==> src/rtl/debug_step_controller_pkg.sv <==
// Shared constants for the debug step controller: host command codes and controller state encodings.
package debug_step_controller_pkg;

    localparam logic [1:0] DBG_CMD_NOP  = 2'b00;
    localparam logic [1:0] DBG_CMD_HALT = 2'b01;
    localparam logic [1:0] DBG_CMD_RUN  = 2'b10;
    localparam logic [1:0] DBG_CMD_STEP = 2'b11;

    typedef enum logic [2:0] {
        ST_RUN      = 3'd0,
        ST_HALTING  = 3'd1,
        ST_HALTED   = 3'd2,
        ST_STEP_REQ = 3'd3,
        ST_STEP_REL = 3'd4
    } dbg_state_e;

    // States where the controller is waiting on a decoder edge and the timeout runs.
    function automatic logic is_waiting(input dbg_state_e s);
        return (s == ST_HALTING) || (s == ST_STEP_REQ) || (s == ST_STEP_REL);
    endfunction

endpackage

==> src/rtl/dbg_timeout_timer.sv <==
// Cycle counter for handshake timeouts: cleared on state change, counts while enabled,
// flags the cycle on which LIMIT waiting cycles have elapsed.
module dbg_timeout_timer #(
    parameter int LIMIT = 64
) (
    input  logic clk,
    input  logic rst_n,
    input  logic clear,
    input  logic enable,
    output logic tc
);

    localparam int CW = $clog2(LIMIT + 1);

    logic [CW-1:0] count;

    always_ff @(posedge clk or negedge rst_n) begin
        if (!rst_n) begin
            count <= '0;
        end else if (clear) begin
            count <= '0;
        end else if (enable && !tc) begin
            count <= count + CW'(1);
        end
    end

    assign tc = enable && !clear && (count == CW'(LIMIT - 1));

endmodule

==> src/rtl/debug_step_controller.sv <==
// Host-side debug master: turns HALT/RUN/STEP commands into the decoder's stop level and
// 4-phase step handshake, with a single PC breakpoint and a handshake timeout.
module debug_step_controller
    import debug_step_controller_pkg::*;
#(
    parameter int COUNT_W      = 8,
    parameter int TIMEOUT_CYC  = 64,
    parameter bit START_HALTED = 1'b0
) (
    input  logic               CLK,
    input  logic               RESETN,
    input  logic               CMD_VALID,
    input  logic [1:0]         CMD,
    input  logic [COUNT_W-1:0] CMD_COUNT,
    output logic               CMD_READY,
    input  logic               BP_ENABLE,
    input  logic [15:0]        BP_ADDR,
    input  logic [15:0]        PC,
    input  logic               DECODE,
    input  logic               STOPPED,
    input  logic               DEBUG_STEP_ACK,
    output logic               DEBUG_STOPX,
    output logic               DEBUG_STEP_REQ,
    output logic [COUNT_W-1:0] STEPS_REMAINING,
    output logic               BP_HIT,
    output logic               DONE,
    output logic               ERROR,
    output dbg_state_e         dbg_state
);

    dbg_state_e state;
    logic       timer_clear;
    logic       timer_tc;
    logic       cmd_fire;
    logic       bp_match;
    logic       run_go_halting;

    assign cmd_fire       = CMD_VALID && CMD_READY;
    assign bp_match       = BP_ENABLE && DECODE && (PC == BP_ADDR);
    assign run_go_halting = bp_match ||
                            (cmd_fire && ((CMD == DBG_CMD_HALT) || (CMD == DBG_CMD_STEP)));
    assign dbg_state      = state;

    dbg_timeout_timer #(.LIMIT(TIMEOUT_CYC)) u_timer (
        .clk    (CLK),
        .rst_n  (RESETN),
        .clear  (timer_clear),
        .enable (is_waiting(state)),
        .tc     (timer_tc)
    );

    // Valid/ready: a command is taken on a cycle where CMD_VALID and CMD_READY are both high;
    // READY is registered and high only in RUN and HALTED, otherwise commands are dropped.
    always_ff @(posedge CLK or negedge RESETN) begin
        if (!RESETN) begin
            state           <= START_HALTED ? ST_HALTING : ST_RUN;
            CMD_READY       <= !START_HALTED;
            DEBUG_STOPX     <= START_HALTED;
            DEBUG_STEP_REQ  <= 1'b0;
            STEPS_REMAINING <= '0;
            BP_HIT          <= 1'b0;
            DONE            <= 1'b0;
            ERROR           <= 1'b0;
            timer_clear     <= 1'b0;
        end else begin
            DONE        <= 1'b0;
            timer_clear <= 1'b0;
            unique case (state)
                ST_RUN: begin
                    if (cmd_fire && (CMD == DBG_CMD_RUN)) BP_HIT <= 1'b0;
                    if (cmd_fire && (CMD == DBG_CMD_STEP)) STEPS_REMAINING <= CMD_COUNT;
                    // Stop is raised in the cycle after DECODE so the matching instruction still commits.
                    if (bp_match) BP_HIT <= 1'b1;
                    if (run_go_halting) begin
                        DEBUG_STOPX <= 1'b1;
                        CMD_READY   <= 1'b0;
                        timer_clear <= 1'b1;
                        state       <= ST_HALTING;
                    end
                end
                ST_HALTING: begin
                    if (STOPPED) begin
                        timer_clear <= 1'b1;
                        if (STEPS_REMAINING != '0) begin
                            DEBUG_STEP_REQ <= 1'b1;
                            state          <= ST_STEP_REQ;
                        end else begin
                            DONE      <= 1'b1;
                            CMD_READY <= 1'b1;
                            state     <= ST_HALTED;
                        end
                    end else if (timer_tc) begin
                        ERROR           <= 1'b1;
                        STEPS_REMAINING <= '0;
                        CMD_READY       <= 1'b1;
                        timer_clear     <= 1'b1;
                        state           <= ST_HALTED;
                    end
                end
                ST_HALTED: begin
                    if (cmd_fire) begin
                        case (CMD)
                            DBG_CMD_RUN: begin
                                DEBUG_STOPX <= 1'b0;
                                BP_HIT      <= 1'b0;
                                state       <= ST_RUN;
                            end
                            DBG_CMD_HALT: DONE <= 1'b1;
                            DBG_CMD_STEP: begin
                                if (CMD_COUNT == '0) begin
                                    DONE <= 1'b1;
                                end else begin
                                    STEPS_REMAINING <= CMD_COUNT;
                                    DEBUG_STEP_REQ  <= 1'b1;
                                    CMD_READY       <= 1'b0;
                                    timer_clear     <= 1'b1;
                                    state           <= ST_STEP_REQ;
                                end
                            end
                            DBG_CMD_NOP: ;
                            default: ;
                        endcase
                    end
                end
                ST_STEP_REQ: begin
                    if (DEBUG_STEP_ACK) begin
                        DEBUG_STEP_REQ  <= 1'b0;
                        STEPS_REMAINING <= STEPS_REMAINING - COUNT_W'(1);
                        timer_clear     <= 1'b1;
                        state           <= ST_STEP_REL;
                    end else if (timer_tc) begin
                        ERROR           <= 1'b1;
                        DEBUG_STEP_REQ  <= 1'b0;
                        STEPS_REMAINING <= '0;
                        CMD_READY       <= 1'b1;
                        timer_clear     <= 1'b1;
                        state           <= ST_HALTED;
                    end
                end
                ST_STEP_REL: begin
                    if (!DEBUG_STEP_ACK) begin
                        timer_clear <= 1'b1;
                        if (STEPS_REMAINING == '0) begin
                            DONE      <= 1'b1;
                            CMD_READY <= 1'b1;
                            state     <= ST_HALTED;
                        end else begin
                            DEBUG_STEP_REQ <= 1'b1;
                            state          <= ST_STEP_REQ;
                        end
                    end else if (timer_tc) begin
                        ERROR           <= 1'b1;
                        STEPS_REMAINING <= '0;
                        CMD_READY       <= 1'b1;
                        timer_clear     <= 1'b1;
                        state           <= ST_HALTED;
                    end
                end
                default: begin
                    DEBUG_STOPX    <= 1'b1;
                    DEBUG_STEP_REQ <= 1'b0;
                    CMD_READY      <= 1'b1;
                    state          <= ST_HALTED;
                end
            endcase
        end
    end

endmodule

==> config.mk <==
export PLATFORM = asap7
export DESIGN_NAME = debug_step_controller
export DESIGN_NICKNAME = d
export VERILOG_FILES = /design/src/rtl/debug_step_controller_pkg.sv /design/src/rtl/dbg_timeout_timer.sv /design/src/rtl/debug_step_controller.sv
export SDC_FILE = /design/constraint.sdc
export NUM_CORES = 1
export LEC_CHECK = 0
export ABC_AREA = 1
export BUFFER_PORTS_ARGS = -buffer_cell BUFx2_ASAP7_75t_R
export CAP_MARGIN = 10
export CELL_PAD_IN_SITES_DETAIL_PLACEMENT = 0
export CELL_PAD_IN_SITES_GLOBAL_PLACEMENT = 1
export CORE_ASPECT_RATIO = 1.75
export CORE_UTILIZATION = 44
export CORNER = WC
export CTS_BUF_LIST = BUFx4_ASAP7_75t_R
export DETAILED_ROUTE_END_ITERATION = 8
export PLACE_DENSITY_LB_ADDON = 0.1
export RECOVER_POWER = 100
export SKIP_CTS_REPAIR_TIMING = 1
export SKIP_LAST_GASP = 1
export SLEW_MARGIN = 20
export SYNTH_ARGS = -nofsm -noshare
export SYNTH_HDL_FRONTEND = slang
export SYNTH_HIERARCHICAL = 1
export SYNTH_MINIMUM_KEEP_SIZE = 0
export SYNTH_SLANG_ARGS = --single-unit
export TNS_END_PERCENT = 30
==> constraint.sdc <==
# times in ps, capacitances in fF
create_clock -name CLK -period 770 [get_ports CLK]
set_input_delay 38.5 -clock CLK [delete_from_list [all_inputs] [get_ports CLK]]
set_output_delay 38.5 -clock CLK [all_outputs]
set_load 0.5 [all_outputs]
==> results of run 1 <==
[worst register-to-register path, stage delays in order, from the launching register on]
cell and delay [ps]:
DFFASRHQNx1 130, INVx3 25, AND3x1 61, INVx1 46, NAND2x1 67, AND4x1 118, INVx1 65, AO32x1 72
NOR3x1 31, OAI21x1 24, AOI21x1 19
[cells by family after synthesis]
kind of cell           Yosys count  share of synthesized area
other                            2                    0.00216
AND/OR/NAND/NOR                128                      0.313
AO/OA/AOI/OAI                   79                      0.225
XOR/XNOR                        37                      0.146
buffers and inverters           60                     0.0798
flip-flops                      25                      0.234
[per-layer routing]
layer | vias to the layer above | wire, um
M3 | 115 | 494
M5 | 0 | 41
M6 | 0 | 0
M4 | 34 | 44
M1 | 1220 | -
M2 | 1570 | 250
M7 | - | 0
[through the flow]
step / total power [W] / utilization
5_1_grt: 0.0000554 / 0.546
2_1_floorplan: 0.0000310 / -
3_5_place_dp: 0.0000375 / 0.542
6_report: 0.0000532 / 0.546
3_3_place_gp: 0.0000374 / 0.542
4_1_cts: 0.0000536 / 0.546
[path summary, 6_finish.rpt]
kind,slack [ps],cells past startpoint,to,start
max,87,10,DEBUG_STEP_REQ,dbg_state[2]
min in group CLK,5,4,STEPS_REMAINING[2],CMD_COUNT[2]
min reg2reg,92,1,DEBUG_STEP_REQ,DEBUG_STEP_REQ
min,3,2,DEBUG_STOPX,RESETN
max reg2reg,87,10,DEBUG_STEP_REQ,dbg_state[2]
max in group asynchronous,681,2,CMD_READY,RESETN
[layout make-up]
type | count | area, um2 | area share
multi-input cells | 244 | 27.6 | 0.566
clock buffers | 3 | 0.306 | 0.00629
inverters | 55 | 2.51 | 0.0515
clock inverters | 1 | 0.0875 | 0.00180
repair buffers | 68 | 4.96 | 0.102
flip-flops and latches | 25 | 9.48 | 0.195
well taps | 92 | 2.68 | 0.0551
tie cells | 25 | 1.09 | 0.0225
[Yosys cell counts (10+ instances only)]
cell type and instances:
INVx1 45, AND3x1 10, OAI21x1 27, DFFASRHQNx1 25, NAND2x1 44, AO21x1 15
AOI21x1 12, NOR2x1 37, XOR2x2 20, XNOR2x2 17
[power breakdown]
group	total, W	internal [W]	switching (W)
registers	0.0000180	0.0000179	0
logic	0.0000189	0.00000978	0.00000866
clock network	0.0000163	0.00000609	0.0000102
total	0.0000532	0.0000338	0.0000188
[state kept, by name, summed over array words and instances, names as in the netlist]
| register | flops |
|---|---|
| STEPS_REMAINING | 8 |
| u_timer/count | 7 |
| dbg_state | 3 |
| BP_HIT | 1 |
| CMD_READY | 1 |
| DEBUG_STEP_REQ | 1 |
| DEBUG_STOPX | 1 |
| DONE | 1 |
| ERROR | 1 |
| timer_clear | 1 |
[layout by cell type, fill, tap and decap left out]
master / n
AOI221x1: 1
OA211x2: 2
XNOR2x2: 17
OAI21x1: 27
NOR2x2: 6
INVx4: 2
BUFx4: 3
TIEHIx1: 25
DFFASRHQNx1: 25
OR5x1: 1
NOR3x1: 1
AOI21x1: 12
AND4x1: 1
AND2x2: 7
AOI22x1: 4
NAND3x2: 1
AO21x1: 15
OR2x2: 1
AOI211x1: 3
INVx1: 52
NAND2x2: 7
AO22x1: 3
BUFx2: 68
NAND2x1: 44
NAND3x1: 2
AO32x1: 4
NOR2x1: 38
XOR2x2: 20
OR3x1: 2
INVx3: 2
OAI22x1: 1
AND3x1: 11
OA21x2: 7
OR4x1: 6
==> flow_summary.json, run 1 <==
{
  "ys.flop_type": "DFFASRHQNx1",
  "vdd_drop_max_uv": 556,
  "drive_gt1_frac": 0.340,
  "portBuffers": 65,
  "status": "completed",
  "maxCapViolCount": 0,
  "start_util": 0.455,
  "io_pins": 66,
  "critPathSlowestCell": "DFFASRHQNx1",
  "clock_sinks": 25,
  "synth_area_um2": 40.5,
  "tns_ps": 0,
  "fin_cells": 513,
  "hold_slack_ps": 3.10,
  "drv_slew": 0,
  "m2_usage": 0.120,
  "clk_pin_slew_ps": 44,
  "design_area_um2": 48.7,
  "worstSetupPathType": "reg2reg",
  "synthArstFlopShare": 1.00,
  "crit_required_ps": 823,
  "die_y_um": 14.7,
  "pre_cts_ws_ps": 107,
  "firstDrtPassIters": 3,
  "gp_congestion": 0.517,
  "routedWlPerCell_um": 1.62,
  "yosys.area.top_type": "DFFASRHQNx1",
  "crit_family": "simple AND/OR/NAND/NOR gates",
  "max_freq_mhz": 1460,
  "area_growth_pct": 20.1,
  "gr-usage-all-layers": 0.0777,
  "cts-root-buf": "BUFx4",
  "cts.path.max_buffers": 2,
  "drt_iter0_markers": 20,
  "synth-seq-cells": 25,
  "fin_skew_ps": 4.66,
  "fin_nets": 471,
  "route.detailed.drc": 0,
  "hold_viol_final": 0,
  "setup_viol": 0,
  "core_um2": 89.2,
  "synth-warning-count": 33,
  "die_w_um": 9.26,
  "cts_tree": "built",
  "hold_class": "in2async",
  "fillers": 570,
  "relSlewSlack": 0.429,
  "cpMostUsedCell": "INVx1",
  "cp_max_fo": 8,
  "crit_path_cell_trace": "INVx3 -> AND3x1 -> INVx1 -> NAND2x1 -> AND4x1 -> INVx1 -> AO32x1 -> NOR3x1 -> OAI21x1 -> AOI21x1",
  "tightest_slew_ps": 183,
  "synthTopCellsByArea": "DFFASRHQNx1 23%, NAND2x1 9.5%, NOR2x1 8.0%",
  "grt-ovfl-total": 0,
  "post-place-cells": 506,
  "start_kind": "flip-flop",
  "hpwl_um": 731,
  "post-route-min-period_ps": 683,
  "rows": 46,
  "netlist_instances": 331,
  "cellLeakagePower_nw": 539,
  "grt_pass1_wl_um": 1330,
  "worstPathArrival_ps": 736,
  "globalRoute.busiestLayer": "M3",
  "m4_usage": 0.0176,
  "fin_crit_sh": 0.887,
  "n_antenna_cell": 0,
  "synth_cell_types": 37,
  "p_per_area_mw_per_mm2": 1090,
  "grt_use_m3": 0.200,
  "worstSetupEndpointType": "flip-flop",
  "crit_buf_inv": 3,
  "grt_max_degree": 26,
  "grt_pass1_vias": 3012,
  "die-area_um2": 136,
  "via_per_inst": 5.73,
  "cts_buffers": 3,
  "ant_nets": 0,
  "drt_wl_total_um": 830,
  "yosysSeqAreaShare": 0.234,
  "dpl_cell_area_um2": 48.3,
  "rsz0062_at_grt": "false",
  "setup_slack_ps": 87.0,
  "crit_path_max_incr_delay_ps": 130,
  "clk_latency_ps": 80,
  "synthDominantCellAreaShare": 0.234,
  "avgSynthCellArea_um2": 0.122,
  "vias": 2939,
  "htree_levels": 1
}
Note: power is estimated with default switching activity, not from simulation.
==> run 2, diff against run 1 <==
CORE_MARGIN = 2   (was default)
GPL_TIMING_DRIVEN = 0   (was default)
SYNTH_HIERARCHICAL = default   (was 1)
SYNTH_MINIMUM_KEEP_SIZE = default   (was 0)
==> run 2 against run 1 <==
  * Combinational power increased to 7.7 times the previous value
  * Sequential share of layout area up 1.0 points
  * Via count is 5.9% lower
  * Final cell count down 4.7%
  * Final area decreased by 5.0%
  * Synthesized cell count fell by 9.1%
  * Sequential cell count is the same
  * Clock skew rose by 0.36 ps
  * Worst setup slack gained 120 ps
  * Wire length shrank 1.9%
  * Clock-buffer cell count unchanged
  * Critical path type unchanged
  * Highest routed layer unchanged
==> flow_summary.json, run 2 <==
{
  "status": "completed",
  "drt_wl_total_um": 814,
  "worstSetupEndpointType": "flip-flop",
  "ys.flop_type": "DFFASRHQNx1",
  "grt_pass1_vias": 2770,
  "cts.path.max_buffers": 2,
  "mostFrequentLayoutCells": "74 x BUFx2, 44 x NAND2x1, 41 x INVx1",
  "io_pins": 66,
  "fin_crit_sh": 0.733,
  "r2r_start": "dbg_state[1]",
  "pwr-share-comb": 0.677,
  "clk_pin_slew_ps": 43,
  "vdd_drop_max_uv": 959,
  "multiInputGateArea_um2": 25.0,
  "worstSetupPathType": "reg2reg",
  "vias": 2766,
  "hold_viol_final": 0,
  "largest_reg_flops": 8,
  "cp_max_fo": 6,
  "die_y_um": 16.2,
  "n_antenna_cell": 0,
  "routedWlPerCell_um": 1.66,
  "cp-startpoint": "dbg_state[1]",
  "yosysMostFrequentCell": "NAND2x1",
  "top_register": "STEPS_REMAINING",
  "synth-seq-cells": 25,
  "htree_levels": 1,
  "gp_congestion": 0.550,
  "cts_buffers": 3,
  "via_per_inst": 5.66,
  "grt-ovfl-total": 0,
  "setup_slack_ps": 206,
  "netlist_instances": 301,
  "clockPowerShare": 0.075,
  "rsz0062_at_grt": "false",
  "synthDominantCellAreaShare": 0.252,
  "drt_iter0_markers": 19,
  "firstDrtPassIters": 4,
  "grt_pass1_wl_um": 1290,
  "drv_slew": 0,
  "pre_cts_ws_ps": 285,
  "seqCellArea_um2": 9.48,
  "r2r_slack_ps": 206,
  "cts-root-buf": "BUFx4",
  "fillers": 523,
  "yosysSeqAreaShare": 0.252,
  "portBuffers": 65,
  "reg2reg_to": "STEPS_REMAINING[0]",
  "synthArstFlopShare": 1.00,
  "yosys.area.top_type": "DFFASRHQNx1",
  "synth-warning-count": 1,
  "seq_power_share": 0.248,
  "layout_commonest_cell": "BUFx2",
  "ys_top_cells_by_count": "44 x NAND2x1, 37 x INVx1, 37 x NOR2x1, 26 x OAI21x1, 25 x DFFASRHQNx1",
  "start_util": 0.457,
  "hpwl_um": 722,
  "relSlewSlack": 0.449,
  "hold_class": "in2async",
  "worstPathArrival_ps": 611,
  "tightest_slew_ps": 176,
  "cellLeakagePower_nw": 440,
  "switching_power_w": 0.000104,
  "maxCapViolCount": 0,
  "clock_sinks": 25,
  "synth_area_um2": 37.5,
  "endpoint": "STEPS_REMAINING[0]",
  "start_kind": "flip-flop",
  "p_per_area_mw_per_mm2": 4630,
  "route.detailed.drc": 0,
  "die_w_um": 11.0,
  "max_freq_mhz": 1770,
  "synthTopCellsByArea": "DFFASRHQNx1 25%, NAND2x1 10%, NOR2x1 8.6%",
  "area_growth_pct": 23.2,
  "clk_latency_ps": 80,
  "fin_skew_ps": 5.02,
  "cts_tree": "built",
  "fin_nets": 451,
  "avgSynthCellArea_um2": 0.125,
  "tns_ps": 0,
  "crit_required_ps": 817,
  "grt_max_degree": 26,
  "rows": 44,
  "core_um2": 82.1,
  "setup_viol": 0,
  "die-area_um2": 178,
  "synth_cell_types": 39,
  "worst-r2r-cell-count": 7,
  "gr-usage-all-layers": 0.0556,
  "p_sw_frac": 0.488,
  "post-route-min-period_ps": 564,
  "drive_gt1_frac": 0.347,
  "ant_nets": 0,
  "p_int_w": 0.000109
}
run 2: logic make-up after synthesis:
logic type             synth area share
AND/OR/NAND/NOR                   0.335
AO/OA/AOI/OAI                     0.197
buffers and inverters            0.0734
XOR/XNOR                          0.141
flip-flops                        0.252
other                           0.00117
run 2: final cells by class:
type	count	area share
plain buffers	3	0.00504
clock buffers	3	0.00662
clock inverters	1	0.00189
inverters	45	0.0476
multi-input cells	227	0.541
flip-flops and latches	25	0.205
well taps	88	0.0555
tie cells	25	0.0236
repair buffers	72	0.113
run 2: worst min path at each step:
| stage | startpoint | to | cells past startpoint |
|---|---|---|---|
| after detailed placement | CMD_COUNT[2] | STEPS_REMAINING[2] | 3 |
| after global routing | BP_ADDR[7] | BP_HIT | 3 |
| final | RESETN | STEPS_REMAINING[4] | 2 |
| after global placement | CMD_COUNT[2] | STEPS_REMAINING[2] | 3 |
| after CTS | RESETN | STEPS_REMAINING[4] | 1 |
| after floorplan | RESETN | CMD_READY | 0 |
run 2: worst max-delay path: stages, from the launching register on:
cell and delay, ps:
DFFASRHQNx1 142, AND3x1 92, INVx1 63, AOI21x1 44, NOR3x2 39, NAND3x1 64, INVx1 54, OAI22x1 29
run 2: per-layer routing:
layer  GRT usage  vias up  wire [um]
M7             0        -          0
M6             0        0          0
M4        0.0187       38         54
M2        0.0844     1474        246
M1             -     1146          -
M5        0.0274        0         51
M3         0.136      108        461
run 2: through the flow:
| stage | util | area, um2 | std cells | total power [W] | hold WS [ps] |
|---|---|---|---|---|---|
| finish | 0.563 | 46.2 | 489 | 0.000214 | 2.74 |
| global route | 0.563 | 46.2 | 489 | 0.000225 | 2.80 |
| CTS | 0.564 | 46.3 | 482 | 0.000222 | -17.7 |
| floorplan | - | 38.6 | 325 | 0.000177 | -4.34 |
| detailed placement | 0.559 | 45.9 | 478 | 0.000206 | 76.8 |
| global placement | 0.559 | 45.9 | 478 | 0.000205 | 76.5 |
run 2: power groups by stage:
stage | logic, W | registers (W) | clock network [W]
CTS | 0.000152 | 0.0000538 | 0.0000166
finish | 0.000145 | 0.0000531 | 0.0000161
detailed placement | 0.000152 | 0.0000547 | 0
global placement | 0.000151 | 0.0000544 | 0
floorplan | 0.000123 | 0.0000534 | 0
global route | 0.000154 | 0.0000541 | 0.0000177
==> run 3, diff against run 2 <==
clock period = 581 ps   (was 770 ps; I/O delays follow)
==> run 3 against run 2 <==
  * Register-to-register slack worse by 150 ps
  * Sequential cell count stayed put
  * Worst hold slack worse by 0.86 ps
  * First-iteration DRC count is 21% higher
  * Die area stayed put
  * Clock skew is 0.39 ps lower
  * Critical path type unchanged
  * Highest routed layer unchanged
  * Power is 35% higher
  * Largest cell class unchanged
==> flow_summary.json, run 3 (synthesis gave the netlist of run 2 again) <==
{
  "area_growth_pct": 25.2,
  "fin_skew_ps": 4.62,
  "cellLeakagePower_nw": 450,
  "core_um2": 82.1,
  "tns_ps": 0,
  "firstDrtPassIters": 4,
  "cts.path.max_buffers": 2,
  "routedWlPerCell_um": 1.66,
  "setup_viol": 0,
  "p_per_area_mw_per_mm2": 6140,
  "worstSetupEndpointType": "flip-flop",
  "vdd_drop_max_uv": 1290,
  "grt_pass1_vias": 2770,
  "total_power_w": 0.000288,
  "r2r_slack_ps": 60,
  "cts_buffers": 3,
  "reg2reg_to": "u_timer.count[4]",
  "grt_pass1_wl_um": 1290,
  "clock_sinks": 25,
  "top_register": "STEPS_REMAINING",
  "layout_commonest_cell": "BUFx2",
  "tightest_slew_ps": 125,
  "die_y_um": 16.2,
  "max_freq_mhz": 1920,
  "hold_viol_final": 0,
  "start_util": 0.457,
  "io_pins": 66,
  "die-area_um2": 178,
  "grt_max_degree": 26,
  "pwr-share-comb": 0.681,
  "p_int_w": 0.000146,
  "worstSetupPathType": "reg2reg",
  "n_antenna_cell": 0,
  "route.detailed.drc": 0,
  "holdCritStartpoint": "CMD_COUNT[4]",
  "switching_power_w": 0.000142,
  "grt-ovfl-total": 0,
  "cts_tree": "built",
  "cts-root-buf": "BUFx4",
  "hold_class": "in2reg",
  "worst-r2r-cell-count": 8,
  "clk_pin_slew_ps": 43,
  "drt_wl_total_um": 825,
  "worstPathArrival_ps": 579,
  "mostFrequentLayoutCells": "81 x BUFx2, 44 x NAND2x1, 38 x INVx1, 38 x NOR2x1, 26 x OAI21x1",
  "fin_nets": 458,
  "drive_gt1_frac": 0.368,
  "drt_iter0_markers": 23,
  "clockPowerShare": 0.074,
  "post-route-min-period_ps": 521,
  "dpl_cell_area_um2": 45.9,
  "p_sw_frac": 0.491,
  "r2r_start": "dbg_state[1]",
  "status": "completed",
  "portBuffers": 65,
  "cp-startpoint": "dbg_state[1]",
  "endpoint": "u_timer.count[4]",
  "clk_latency_ps": 80,
  "seq_power_share": 0.244,
  "rows": 44,
  "htree_levels": 1,
  "fin_crit_sh": 0.896,
  "relSlewSlack": 0.610,
  "ant_nets": 0,
  "die_w_um": 11.0,
  "rsz0062_at_grt": "false",
  "gr-usage-all-layers": 0.0556,
  "maxCapViolCount": 0,
  "hpwl_um": 722,
  "largest_reg_flops": 8,
  "vias": 2796,
  "drv_slew": 0,
  "crit_required_ps": 639,
  "cp_max_fo": 10,
  "start_kind": "flip-flop",
  "gp_congestion": 0.550,
  "design_area_um2": 47.0,
  "via_per_inst": 5.64
}
-- run 3: cell count changes in the layout (fill, tap and decap cells not counted) --
cell	before	now
NAND3x1	3	2
INVx2	2	4
INVx6	0	1
BUFx2	74	81
INVx1	41	38
NAND3x2	0	1
-- run 3: critical path, stage by stage, from the launching register on --
cell	delay (ps)
DFFASRHQNx1	142
INVx8	25
OA21x2	58
NOR2x1	62
INVx6	38
AO21x1	59
AO21x1	48
NAND2x1	19
AND3x2	43
-- run 3: final cells by class --
type                            count  area (um2)
Fill cell                         522        35.1
Clock inverter                      1      0.0875
Multi-Input combinational cell    227        25.2
Tap cell                           88        2.57
Tie cell                           25        1.09
Buffer                              3       0.233
Inverter                           45        2.30
Timing Repair Buffer               79        5.76
Sequential cell                    25        9.48
Clock buffer                        3       0.306
-- run 3: how the worst min path moves through the flow --
stage | slack, ps | to | cells after the start
floorplan | -14 | CMD_READY | 0
global placement | 67 | STEPS_REMAINING[2] | 3
detailed placement | 67 | STEPS_REMAINING[2] | 3
CTS | -27 | STEPS_REMAINING[4] | 1
global route | 0.9 | dbg_state[1] | 4
finish | 2 | STEPS_REMAINING[4] | 4
-- run 3: metrics by stage --
step                 util  instances  setup slack (ps)  hold WS, ps
floorplan               -        325               127        -13.8
global placement    0.559        478              96.2         67.1
detailed placement  0.559        478              95.7         67.4
CTS                 0.564        482              93.3        -27.1
global route        0.572        496              41.6        0.916
finish              0.572        496              60.5         1.88
-- run 3: per-layer routing --
metal / vias up / wire length (um) / global-route usage
M6: 0 / 0 / 0
M2: 1494 / 246 / 0.0844
M7: - / 0 / 0
M4: 38 / 55 / 0.0187
M1: 1159 / - / -
M5: 0 / 51 / 0.0274
M3: 105 / 471 / 0.136
-- run 3: power groups by stage --
stage                     Sequential [W]  Combinational (W)   Clock, W
after floorplan                0.0000707           0.000163          0
after global placement         0.0000721           0.000200          0
after detailed placement       0.0000725           0.000201          0
after CTS                      0.0000712           0.000201  0.0000220
after global routing           0.0000716           0.000208  0.0000234
final                          0.0000705           0.000196  0.0000215
